==> config.mk <==
export PLATFORM = ihp-sg13g2
export DESIGN_NAME = gtfmac_vnc_rx_len_mon_flat
export DESIGN_NICKNAME = d
export VERILOG_FILES = /design/src/rtl/gtfmac_vnc_rx_len_mon_if.sv /design/src/rtl/gtfmac_vnc_rx_len_mon.sv /design/src/flat_wrapper.sv
export SDC_FILE = /design/constraint.sdc
export NUM_CORES = 2
export LEC_CHECK = 0
export BUFFER_PORTS_ARGS = -buffer_cell sg13g2_buf_2
export CAP_MARGIN = 25
export CORE_ASPECT_RATIO = 1.75
export CORE_MARGIN = 17
export CORE_UTILIZATION = 30
export CTS_BUF_LIST = sg13g2_buf_4
export DETAILED_ROUTE_END_ITERATION = 10
export GPL_TIMING_DRIVEN = 0
export HOLD_SLACK_MARGIN = 0.1
export SYNTH_ARGS = -nofsm -noshare
export SYNTH_HDL_FRONTEND = slang
export SYNTH_SLANG_ARGS = --single-unit
==> constraint.sdc <==
create_clock -name clk -period 3.3 [get_ports clk]
set_input_delay 0 -clock clk [delete_from_list [all_inputs] [get_ports clk]]
set_output_delay 0 -clock clk [all_outputs]
set_load 0.02 [all_outputs]
==> src/rtl/gtfmac_vnc_rx_len_mon_if.sv <==
// RX beat stream bundle from the per-channel GTFMAC RX adapters.
// Carries ena/sop/eop/mty/err for all channels side by side.
interface gtfmac_vnc_rx_len_mon_if #(
  parameter int N_CH  = 4,
  parameter int MTY_W = 3
);
  logic [N_CH-1:0]       din_ena;
  logic [N_CH-1:0]       din_sop;
  logic [N_CH-1:0]       din_eop;
  logic [N_CH*MTY_W-1:0] din_mty;
  logic [N_CH-1:0]       din_err;

  modport master (
    output din_ena, din_sop, din_eop,
    output din_mty, din_err
  );

  modport slave (
    input din_ena, din_sop, din_eop,
    input din_mty, din_err
  );
endinterface

==> src/rtl/gtfmac_vnc_rx_len_mon.sv <==
// Multi-channel RX frame length monitor with snapshot statistics.
// Optional length histogram: define GTFMAC_VNC_RX_LEN_MON_HIST_EN.
module gtfmac_vnc_rx_len_mon #(
  parameter int N_CH   = 4,
  parameter int DW     = 64,
  parameter int LEN_W  = 14,
  parameter int CNT_W  = 32,
  parameter int BCNT_W = 48,
  localparam int BYTES = DW / 8,
  localparam int MTY_W = $clog2(BYTES),
  localparam int RD_W  = (N_CH > 1) ? $clog2(N_CH) : 1
) (
  input  logic                   clk,
  input  logic                   rst_n,
  gtfmac_vnc_rx_len_mon_if.slave rx,
  input  logic [N_CH-1:0]        ctl_en,
  input  logic [LEN_W-1:0]       ctl_min_len,
  input  logic [LEN_W-1:0]       ctl_max_len,
  input  logic                   stat_tick,
  input  logic [RD_W-1:0]        rd_ch,
  output logic [CNT_W-1:0]       stat_good,
  output logic [BCNT_W-1:0]      stat_bytes,
  output logic [CNT_W-1:0]       stat_runt,
  output logic [CNT_W-1:0]       stat_oversize,
  output logic [CNT_W-1:0]       stat_err,
  output logic [CNT_W-1:0]       stat_proto,
  output logic                   stat_done
`ifdef GTFMAC_VNC_RX_LEN_MON_HIST_EN
  ,
  input  logic [2:0]             rd_bin,
  output logic [CNT_W-1:0]       stat_hist
`endif
);

  typedef enum logic {IDLE, IN_PKT} st_t;

  localparam logic [MTY_W:0] FULL = (MTY_W+1)'(BYTES);

  st_t              st_q    [N_CH];
  st_t              st_d    [N_CH];
  logic [LEN_W-1:0] len_q   [N_CH];
  logic [LEN_W-1:0] len_d   [N_CH];
  logic [LEN_W-1:0] fin_len [N_CH];
  logic [N_CH-1:0]  fin;
  logic [N_CH-1:0]  inc_good, inc_runt, inc_ovs;
  logic [N_CH-1:0]  inc_err, inc_proto;

  logic [CNT_W-1:0]  good_q [N_CH], good_s [N_CH], good_n [N_CH];
  logic [CNT_W-1:0]  runt_q [N_CH], runt_s [N_CH], runt_n [N_CH];
  logic [CNT_W-1:0]  ovs_q  [N_CH], ovs_s  [N_CH], ovs_n  [N_CH];
  logic [CNT_W-1:0]  err_q  [N_CH], err_s  [N_CH], err_n  [N_CH];
  logic [CNT_W-1:0]  prt_q  [N_CH], prt_s  [N_CH], prt_n  [N_CH];
  logic [BCNT_W-1:0] byt_q  [N_CH], byt_s  [N_CH], byt_n  [N_CH];

  function automatic logic [LEN_W-1:0] len_add(
    input logic [LEN_W-1:0] a,
    input logic [MTY_W:0]   b
  );
    logic [LEN_W:0] s;
    s = {1'b0, a} + (LEN_W+1)'(b);
    return s[LEN_W] ? '1 : s[LEN_W-1:0];
  endfunction

  function automatic logic [CNT_W-1:0] cnt_inc(
    input logic [CNT_W-1:0] v,
    input logic             i
  );
    return (i && !(&v)) ? v + CNT_W'(1) : v;
  endfunction

  function automatic logic [BCNT_W-1:0] byt_add(
    input logic [BCNT_W-1:0] v,
    input logic [LEN_W-1:0]  l,
    input logic              i
  );
    logic [BCNT_W:0] s;
    s = {1'b0, v} + (BCNT_W+1)'(l);
    if (!i) return v;
    return s[BCNT_W] ? '1 : s[BCNT_W-1:0];
  endfunction

  // Framing FSM next state and per-beat length accumulation
  always_comb begin
    for (int c = 0; c < N_CH; c++) begin
      logic [MTY_W:0] tail;
      tail         = FULL - {1'b0, rx.din_mty[c*MTY_W +: MTY_W]};
      st_d[c]      = st_q[c];
      len_d[c]     = len_q[c];
      fin[c]       = 1'b0;
      fin_len[c]   = '0;
      inc_proto[c] = 1'b0;
      if (!ctl_en[c]) begin
        st_d[c]  = IDLE;
        len_d[c] = '0;
      end else if (rx.din_ena[c]) begin
        if (st_q[c] == IN_PKT && !rx.din_sop[c]) begin
          if (rx.din_eop[c]) begin
            fin[c]     = 1'b1;
            fin_len[c] = len_add(len_q[c], tail);
            st_d[c]    = IDLE;
            len_d[c]   = '0;
          end else begin
            len_d[c] = len_add(len_q[c], FULL);
          end
        end else begin
          inc_proto[c] = !rx.din_sop[c] || st_q[c] == IN_PKT;
          if (rx.din_sop[c] && rx.din_eop[c]) begin
            fin[c]     = 1'b1;
            fin_len[c] = LEN_W'(tail);
            st_d[c]    = IDLE;
            len_d[c]   = '0;
          end else if (rx.din_sop[c]) begin
            st_d[c]  = IN_PKT;
            len_d[c] = LEN_W'(FULL);
          end
        end
      end
    end
  end

  // FSM state and length registers
  always_ff @(posedge clk or negedge rst_n) begin
    if (!rst_n) begin
      for (int c = 0; c < N_CH; c++) begin
        st_q[c]  <= IDLE;
        len_q[c] <= '0;
      end
    end else begin
      for (int c = 0; c < N_CH; c++) begin
        st_q[c]  <= st_d[c];
        len_q[c] <= len_d[c];
      end
    end
  end

  // Classify finished frames; saturated length counts as oversize
  always_comb begin
    for (int c = 0; c < N_CH; c++) begin
      inc_err[c]  = fin[c] && rx.din_err[c];
      inc_runt[c] = fin[c] && !rx.din_err[c] &&
                    fin_len[c] < ctl_min_len;
      inc_ovs[c]  = fin[c] && !rx.din_err[c] &&
                    fin_len[c] >= ctl_min_len &&
                    (fin_len[c] > ctl_max_len || &fin_len[c]);
      inc_good[c] = fin[c] && !rx.din_err[c] &&
                    !inc_runt[c] && !inc_ovs[c];
    end
  end

  // Saturating next values of live counters
  always_comb begin
    for (int c = 0; c < N_CH; c++) begin
      good_n[c] = cnt_inc(good_q[c], inc_good[c]);
      runt_n[c] = cnt_inc(runt_q[c], inc_runt[c]);
      ovs_n[c]  = cnt_inc(ovs_q[c], inc_ovs[c]);
      err_n[c]  = cnt_inc(err_q[c], inc_err[c]);
      prt_n[c]  = cnt_inc(prt_q[c], inc_proto[c]);
      byt_n[c]  = byt_add(byt_q[c], fin_len[c], inc_good[c]);
    end
  end

  // Live counters accumulate; stat_tick moves them into snapshots
  always_ff @(posedge clk or negedge rst_n) begin
    if (!rst_n) begin
      for (int c = 0; c < N_CH; c++) begin
        good_q[c] <= '0; good_s[c] <= '0;
        runt_q[c] <= '0; runt_s[c] <= '0;
        ovs_q[c]  <= '0; ovs_s[c]  <= '0;
        err_q[c]  <= '0; err_s[c]  <= '0;
        prt_q[c]  <= '0; prt_s[c]  <= '0;
        byt_q[c]  <= '0; byt_s[c]  <= '0;
      end
    end else if (stat_tick) begin
      for (int c = 0; c < N_CH; c++) begin
        good_s[c] <= good_n[c]; good_q[c] <= '0;
        runt_s[c] <= runt_n[c]; runt_q[c] <= '0;
        ovs_s[c]  <= ovs_n[c];  ovs_q[c]  <= '0;
        err_s[c]  <= err_n[c];  err_q[c]  <= '0;
        prt_s[c]  <= prt_n[c];  prt_q[c]  <= '0;
        byt_s[c]  <= byt_n[c];  byt_q[c]  <= '0;
      end
    end else begin
      for (int c = 0; c < N_CH; c++) begin
        good_q[c] <= good_n[c];
        runt_q[c] <= runt_n[c];
        ovs_q[c]  <= ovs_n[c];
        err_q[c]  <= err_n[c];
        prt_q[c]  <= prt_n[c];
        byt_q[c]  <= byt_n[c];
      end
    end
  end

  // Registered snapshot read mux and tick completion pulse
  always_ff @(posedge clk or negedge rst_n) begin
    if (!rst_n) begin
      stat_good     <= '0;
      stat_bytes    <= '0;
      stat_runt     <= '0;
      stat_oversize <= '0;
      stat_err      <= '0;
      stat_proto    <= '0;
      stat_done     <= 1'b0;
    end else begin
      stat_done <= stat_tick;
      if (int'(rd_ch) < N_CH) begin
        stat_good     <= good_s[rd_ch];
        stat_bytes    <= byt_s[rd_ch];
        stat_runt     <= runt_s[rd_ch];
        stat_oversize <= ovs_s[rd_ch];
        stat_err      <= err_s[rd_ch];
        stat_proto    <= prt_s[rd_ch];
      end else begin
        stat_good     <= '0;
        stat_bytes    <= '0;
        stat_runt     <= '0;
        stat_oversize <= '0;
        stat_err      <= '0;
        stat_proto    <= '0;
      end
    end
  end

`ifdef GTFMAC_VNC_RX_LEN_MON_HIST_EN
  localparam int NB = 7;

  logic [CNT_W-1:0] hist_q [N_CH][NB];
  logic [CNT_W-1:0] hist_s [N_CH][NB];
  logic [CNT_W-1:0] hist_n [N_CH][NB];

  function automatic logic [2:0] len_bin(input logic [LEN_W-1:0] l);
    if (l <= LEN_W'(64))   return 3'd0;
    if (l <= LEN_W'(127))  return 3'd1;
    if (l <= LEN_W'(255))  return 3'd2;
    if (l <= LEN_W'(511))  return 3'd3;
    if (l <= LEN_W'(1023)) return 3'd4;
    if (l <= LEN_W'(1518)) return 3'd5;
    return 3'd6;
  endfunction

  // Histogram bin increments for every classified error-free frame
  always_comb begin
    for (int c = 0; c < N_CH; c++) begin
      for (int b = 0; b < NB; b++) begin
        hist_n[c][b] = cnt_inc(hist_q[c][b],
          fin[c] && !rx.din_err[c] &&
          len_bin(fin_len[c]) == 3'(b));
      end
    end
  end

  // Histogram live bins and snapshots
  always_ff @(posedge clk or negedge rst_n) begin
    if (!rst_n) begin
      for (int c = 0; c < N_CH; c++) begin
        for (int b = 0; b < NB; b++) begin
          hist_q[c][b] <= '0;
          hist_s[c][b] <= '0;
        end
      end
    end else begin
      for (int c = 0; c < N_CH; c++) begin
        for (int b = 0; b < NB; b++) begin
          if (stat_tick) begin
            hist_s[c][b] <= hist_n[c][b];
            hist_q[c][b] <= '0;
          end else begin
            hist_q[c][b] <= hist_n[c][b];
          end
        end
      end
    end
  end

  // Registered histogram read; bin 7 and absent channels read 0
  always_ff @(posedge clk or negedge rst_n) begin
    if (!rst_n) begin
      stat_hist <= '0;
    end else if (int'(rd_ch) < N_CH && rd_bin != 3'd7) begin
      stat_hist <= hist_s[rd_ch][rd_bin];
    end else begin
      stat_hist <= '0;
    end
  end
`endif

endmodule

==> src/flat_wrapper.sv <==
// flat-port wrapper written by rule: the top's interface ports become plain ports
module gtfmac_vnc_rx_len_mon_flat 
#(
  parameter int N_CH   = 4,
  parameter int DW     = 64,
  parameter int LEN_W  = 14,
  parameter int CNT_W  = 32,
  parameter int BCNT_W = 48,
  localparam int BYTES = DW / 8,
  localparam int MTY_W = $clog2(BYTES),
  localparam int RD_W  = (N_CH > 1) ? $clog2(N_CH) : 1
)
  (clk, rst_n, ctl_en, ctl_min_len, ctl_max_len, stat_tick, rd_ch, stat_good, stat_bytes, stat_runt, stat_oversize, stat_err, stat_proto, stat_done, rx_din_ena, rx_din_sop, rx_din_eop, rx_din_mty, rx_din_err);
  gtfmac_vnc_rx_len_mon_if #(.N_CH(N_CH), .MTY_W((3))) rx_i ();
  input  logic clk;
  input  logic rst_n;
  input  logic [N_CH-1:0] ctl_en;
  input  logic [LEN_W-1:0] ctl_min_len;
  input  logic [LEN_W-1:0] ctl_max_len;
  input  logic stat_tick;
  input  logic [RD_W-1:0] rd_ch;
  output logic [CNT_W-1:0] stat_good;
  output logic [BCNT_W-1:0] stat_bytes;
  output logic [CNT_W-1:0] stat_runt;
  output logic [CNT_W-1:0] stat_oversize;
  output logic [CNT_W-1:0] stat_err;
  output logic [CNT_W-1:0] stat_proto;
  output logic stat_done;
  input wire logic [$bits(rx_i.din_ena)-1:0] rx_din_ena;
  input wire logic [$bits(rx_i.din_sop)-1:0] rx_din_sop;
  input wire logic [$bits(rx_i.din_eop)-1:0] rx_din_eop;
  input wire logic [$bits(rx_i.din_mty)-1:0] rx_din_mty;
  input wire logic [$bits(rx_i.din_err)-1:0] rx_din_err;
  assign rx_i.din_ena = rx_din_ena;
  assign rx_i.din_sop = rx_din_sop;
  assign rx_i.din_eop = rx_din_eop;
  assign rx_i.din_mty = rx_din_mty;
  assign rx_i.din_err = rx_din_err;
  gtfmac_vnc_rx_len_mon #(.N_CH(N_CH), .DW(DW), .LEN_W(LEN_W), .CNT_W(CNT_W), .BCNT_W(BCNT_W)) u_core (.clk(clk), .rst_n(rst_n), .rx(rx_i), .ctl_en(ctl_en), .ctl_min_len(ctl_min_len), .ctl_max_len(ctl_max_len), .stat_tick(stat_tick), .rd_ch(rd_ch), .stat_good(stat_good), .stat_bytes(stat_bytes), .stat_runt(stat_runt), .stat_oversize(stat_oversize), .stat_err(stat_err), .stat_proto(stat_proto), .stat_done(stat_done));
endmodule
==> qor.yml <==
sta:
  clock_skew_ns: 0.04438
  finalSetupTns_ns: -0.5795
  hold_violations: 0
  max_freq_mhz: 298.5
  fin_crit_ns: 3.351
  setup_viol: 27
  worstMarginPinSlew_ns: 0.8906
  whs_ns: 0.2504
  rsz0062_at_grt: "yes"
  slew_headroom_pct: 64.48
  setup_slack_ns: -0.05051
  drv_fanout: 1
  finalCritPeriodShare_pct: 101.5
  finalMaxSlewViolations: 0
place:
  place_hpwl_um: 380200
  io_buffer_count: 216
  gp_congestion: 0.5563
  dp_cells: 10940
setup_path:
  path_buf_inv: 14
  slowest_stage: "dfrbpq_2"
  cpPeakStageDelay_ns: 0.20
  cp_max_fo: 8
  path_class: "flip-flop to flip-flop"
  startpoint_type: "flip-flop"
  arrival_ns: 3.93
  cp.required_ns: 3.88
  critPathTopFamily: "buffers and inverters"
  crit_top_cell: "buf_8"
  end_kind: "flip-flop"
detailed_routing:
  viasPerCell: 6.777
  post-route-drc-count: 0
  wl_per_cell_um: 39.93
  first_iter_violations: 6945
  wirelength_um: 477900
  firstDrtPassIters: 7
  ant_nets: 0
  vias: 81110
pwr:
  ir_worst_vdd_mv: 3.567
  p_int_mw: 37.87
  p_leak_nw: 25020
  power-per-cell-area_mw_per_mm2: 232.0
  p_sw_mw: 8.283
  p_sw_share_pct: 17.94
  comb_power_share_pct: 6.2
  clkPwrFrac_pct: 23.3
  seq_power_share_pct: 70.6
hold_path:
  hp-class: "input port to flip-flop"
clock_network:
  clockBufferDepth: 4
  clkSlewWorstSetupHoldPaths_ns: 0.05
  cts_root_buf: "buf_4"
  cts_max_level: 6
  cts_sinks: 1925
  cts_buffers: 389
  clk_latency_ns: 0.75
  cts_tree: "done"
global_routing:
  grt_max_degree: 9
  antenna_found_initial: 67
  grt_usage_pct: 9.182
  gr-total-overflow: 0
  grt_pass1_vias: 77400
  grt_pass1_wl_um: 665400
synthesis:
  syn-cell-area_mm2: 0.1759
  ys_warn_count: 1
  ys.flop_type: "dfrbpq_1"
  synth-seq-cells: 1925
  synthTopCellsByArea: "dfrbpq_1 (54%), nor2_1 (7.2%), a21oi_1 (5.2%), mux4_1 (4.5%), buf_1 (3.8%)"
  syn_area_per_cell_um2: 17.64
  syn_nets: 10040
  yosys.area.top_type: "dfrbpq_1"
  netlist_instances: 9972
  synth_cell_types: 38
  ys_seq_area_share_pct: 53.62
  synth_top_area_share_pct: 53.62
run_status:
  status: "finished, violations left"
  violations: "fanout limit, setup timing"
final_layout:
  fill_cells: 37270
  layout.nets: 11840
  layout_common_cells: "dfrbpq_1 (1,909), buf_1 (1,848), nor2_1 (1,684), a21oi_1 (943), buf_4 (520)"
  synthToLayoutAreaGrowth_pct: 13.19
  final_common_cell: "dfrbpq_1"
  fin_cells: 11970
  multi_input_area_mm2: 0.06980
  final_util_pct: 34.10
  drive_gt1_share_pct: 12.77
  ff_latch_area_mm2: 0.09433
floorplan:
  die_w_um: 612.8
  pin_count: 274
  start_util_pct: 30.13
  core-area_mm2: 0.5838
  dieArea_mm2: 0.6415
  die_h_um: 1047
  rows: 267
  n_tap_cell: 0
flow_run:
  maxCapViolCount: 0
-- path summary, 6_finish.rpt --
kind | start | to | slack (ns) | cells past startpoint
min in group asynchronous | rst_n | u_core.runt_q[111] | 0.34 | 4
max in group asynchronous | rst_n | u_core.good_q[101] | 1.72 | 8
hold / removal | rx_din_ena[0] | u_core.len_q[51] | 0.25 | 8
hold reg to reg | u_core.byt_s[68] | u_core.byt_s[68] | 0.30 | 2
setup / recovery | u_core.len_q[3] | u_core.byt_s[38] | -0.05 | 28
setup reg to reg | u_core.len_q[3] | u_core.byt_s[38] | -0.05 | 28
-- cell usage after synthesis (65+ instances only) --
cell type and instances:
and4_1 99, mux4_1 208, nor2_1 1737, buf_4 119, a21o_1 76, inv_1 314, nor2b_1 71, a22oi_1 134
nand2b_1 72, nand3_1 349, xnor2_1 369, nand2_1 473, nor4_1 65, buf_1 925, nor3_1 213, xor2_1 392
buf_2 173, o21ai_1 277, and3_1 102, dfrbpq_1 1925, a221oi_1 78, nand4_1 199, mux2_1 91, and2_1 288
a21oi_1 999
-- per-layer routing --
layer,GRT usage (%),vias up,wire length (µm)
Metal1,-,38840,-
Metal2,24.08,38380,249000
Metal3,12.13,3729,177400
Metal4,1.838,158,50710
Metal5,0,-,794
-- stage by stage --
stage | worst slack [ns] | power [mW] | area (µm²)
final | -0.05051 | 46.18 | 199100
after global routing | -0.2019 | 47.40 | 199000
after CTS | -0.07779 | 46.14 | 194600
after detailed placement | -1.254 | 35.78 | 183300
after global placement | -23.28 | 38.36 | 177800
after floorplan | 0.4408 | 34.17 | 175900
-- final cells by class --
cell class	instances	share of cell area, %
Clock inverter	180	0.5842
Buffer	1209	5.742
Inverter	319	0.8832
Sequential cell	1925	47.39
Multi-Input combinational cell	6459	35.06
Clock buffer	393	2.866
Timing Repair Buffer	1470	7.437
Antenna cell	14	0.03828
-- sequential cells by signal, summed over array words and instances, names as in the netlist --
name / flops
u_core.byt_q: 192
u_core.byt_s: 192
u_core.err_q: 128
u_core.err_s: 128
u_core.good_q: 128
u_core.good_s: 128
u_core.len_q: 48
u_core.ovs_q: 128
u_core.ovs_s: 128
u_core.prt_q: 128
u_core.prt_s: 128
u_core.runt_q: 128
u_core.runt_s: 128
u_core.st_q: 4
u_core.stat_bytes: 48
u_core.stat_done: 1
u_core.stat_err: 32
u_core.stat_good: 32
u_core.stat_oversize: 32
u_core.stat_proto: 32
u_core.stat_runt: 32
-- logic make-up (layout without fill, tap and decap cells) --
family,count (synthesis),count (layout),share of synthesized area [%]
compound gates,1575,1575,8.692
xor+xnor,761,761,6.281
buf+inv,1588,3571,7.432
flops,1925,1925,53.62
mux,299,299,5.445
other cells,0,14,0
simple gates,3824,3824,18.53
-- power groups by stage --
stage               Clock (mW)  Combinational [mW]  Sequential (mW)
detailed placement           0                2.78             33.0
floorplan                    0                1.13             33.0
global placement             0                2.50             35.9
global route              11.7                3.13             32.6
finish                    10.8                2.84             32.6
CTS                       10.7                2.88             32.6
-- repair_timing --
action | CTS | global route
gates resized for setup | 312 | 432
hold endpoints to repair | 404 | 5
pin swaps | 121 | 310
hold buffers | 83 | 4
setup buffers | 194 | 248
setup endpoints to repair | 1080 | 862
-- worst min-delay path, cell delays in order --
cell	delay, ns
dlygate4sd3_1	0.41
buf_4	0.11
o21ai_1	0.06
nand2_1	0.06
buf_1	0.13
o21ai_1	0.06
a22oi_1	0.06
inv_1	0.03
(Power assumes the default switching activity.)
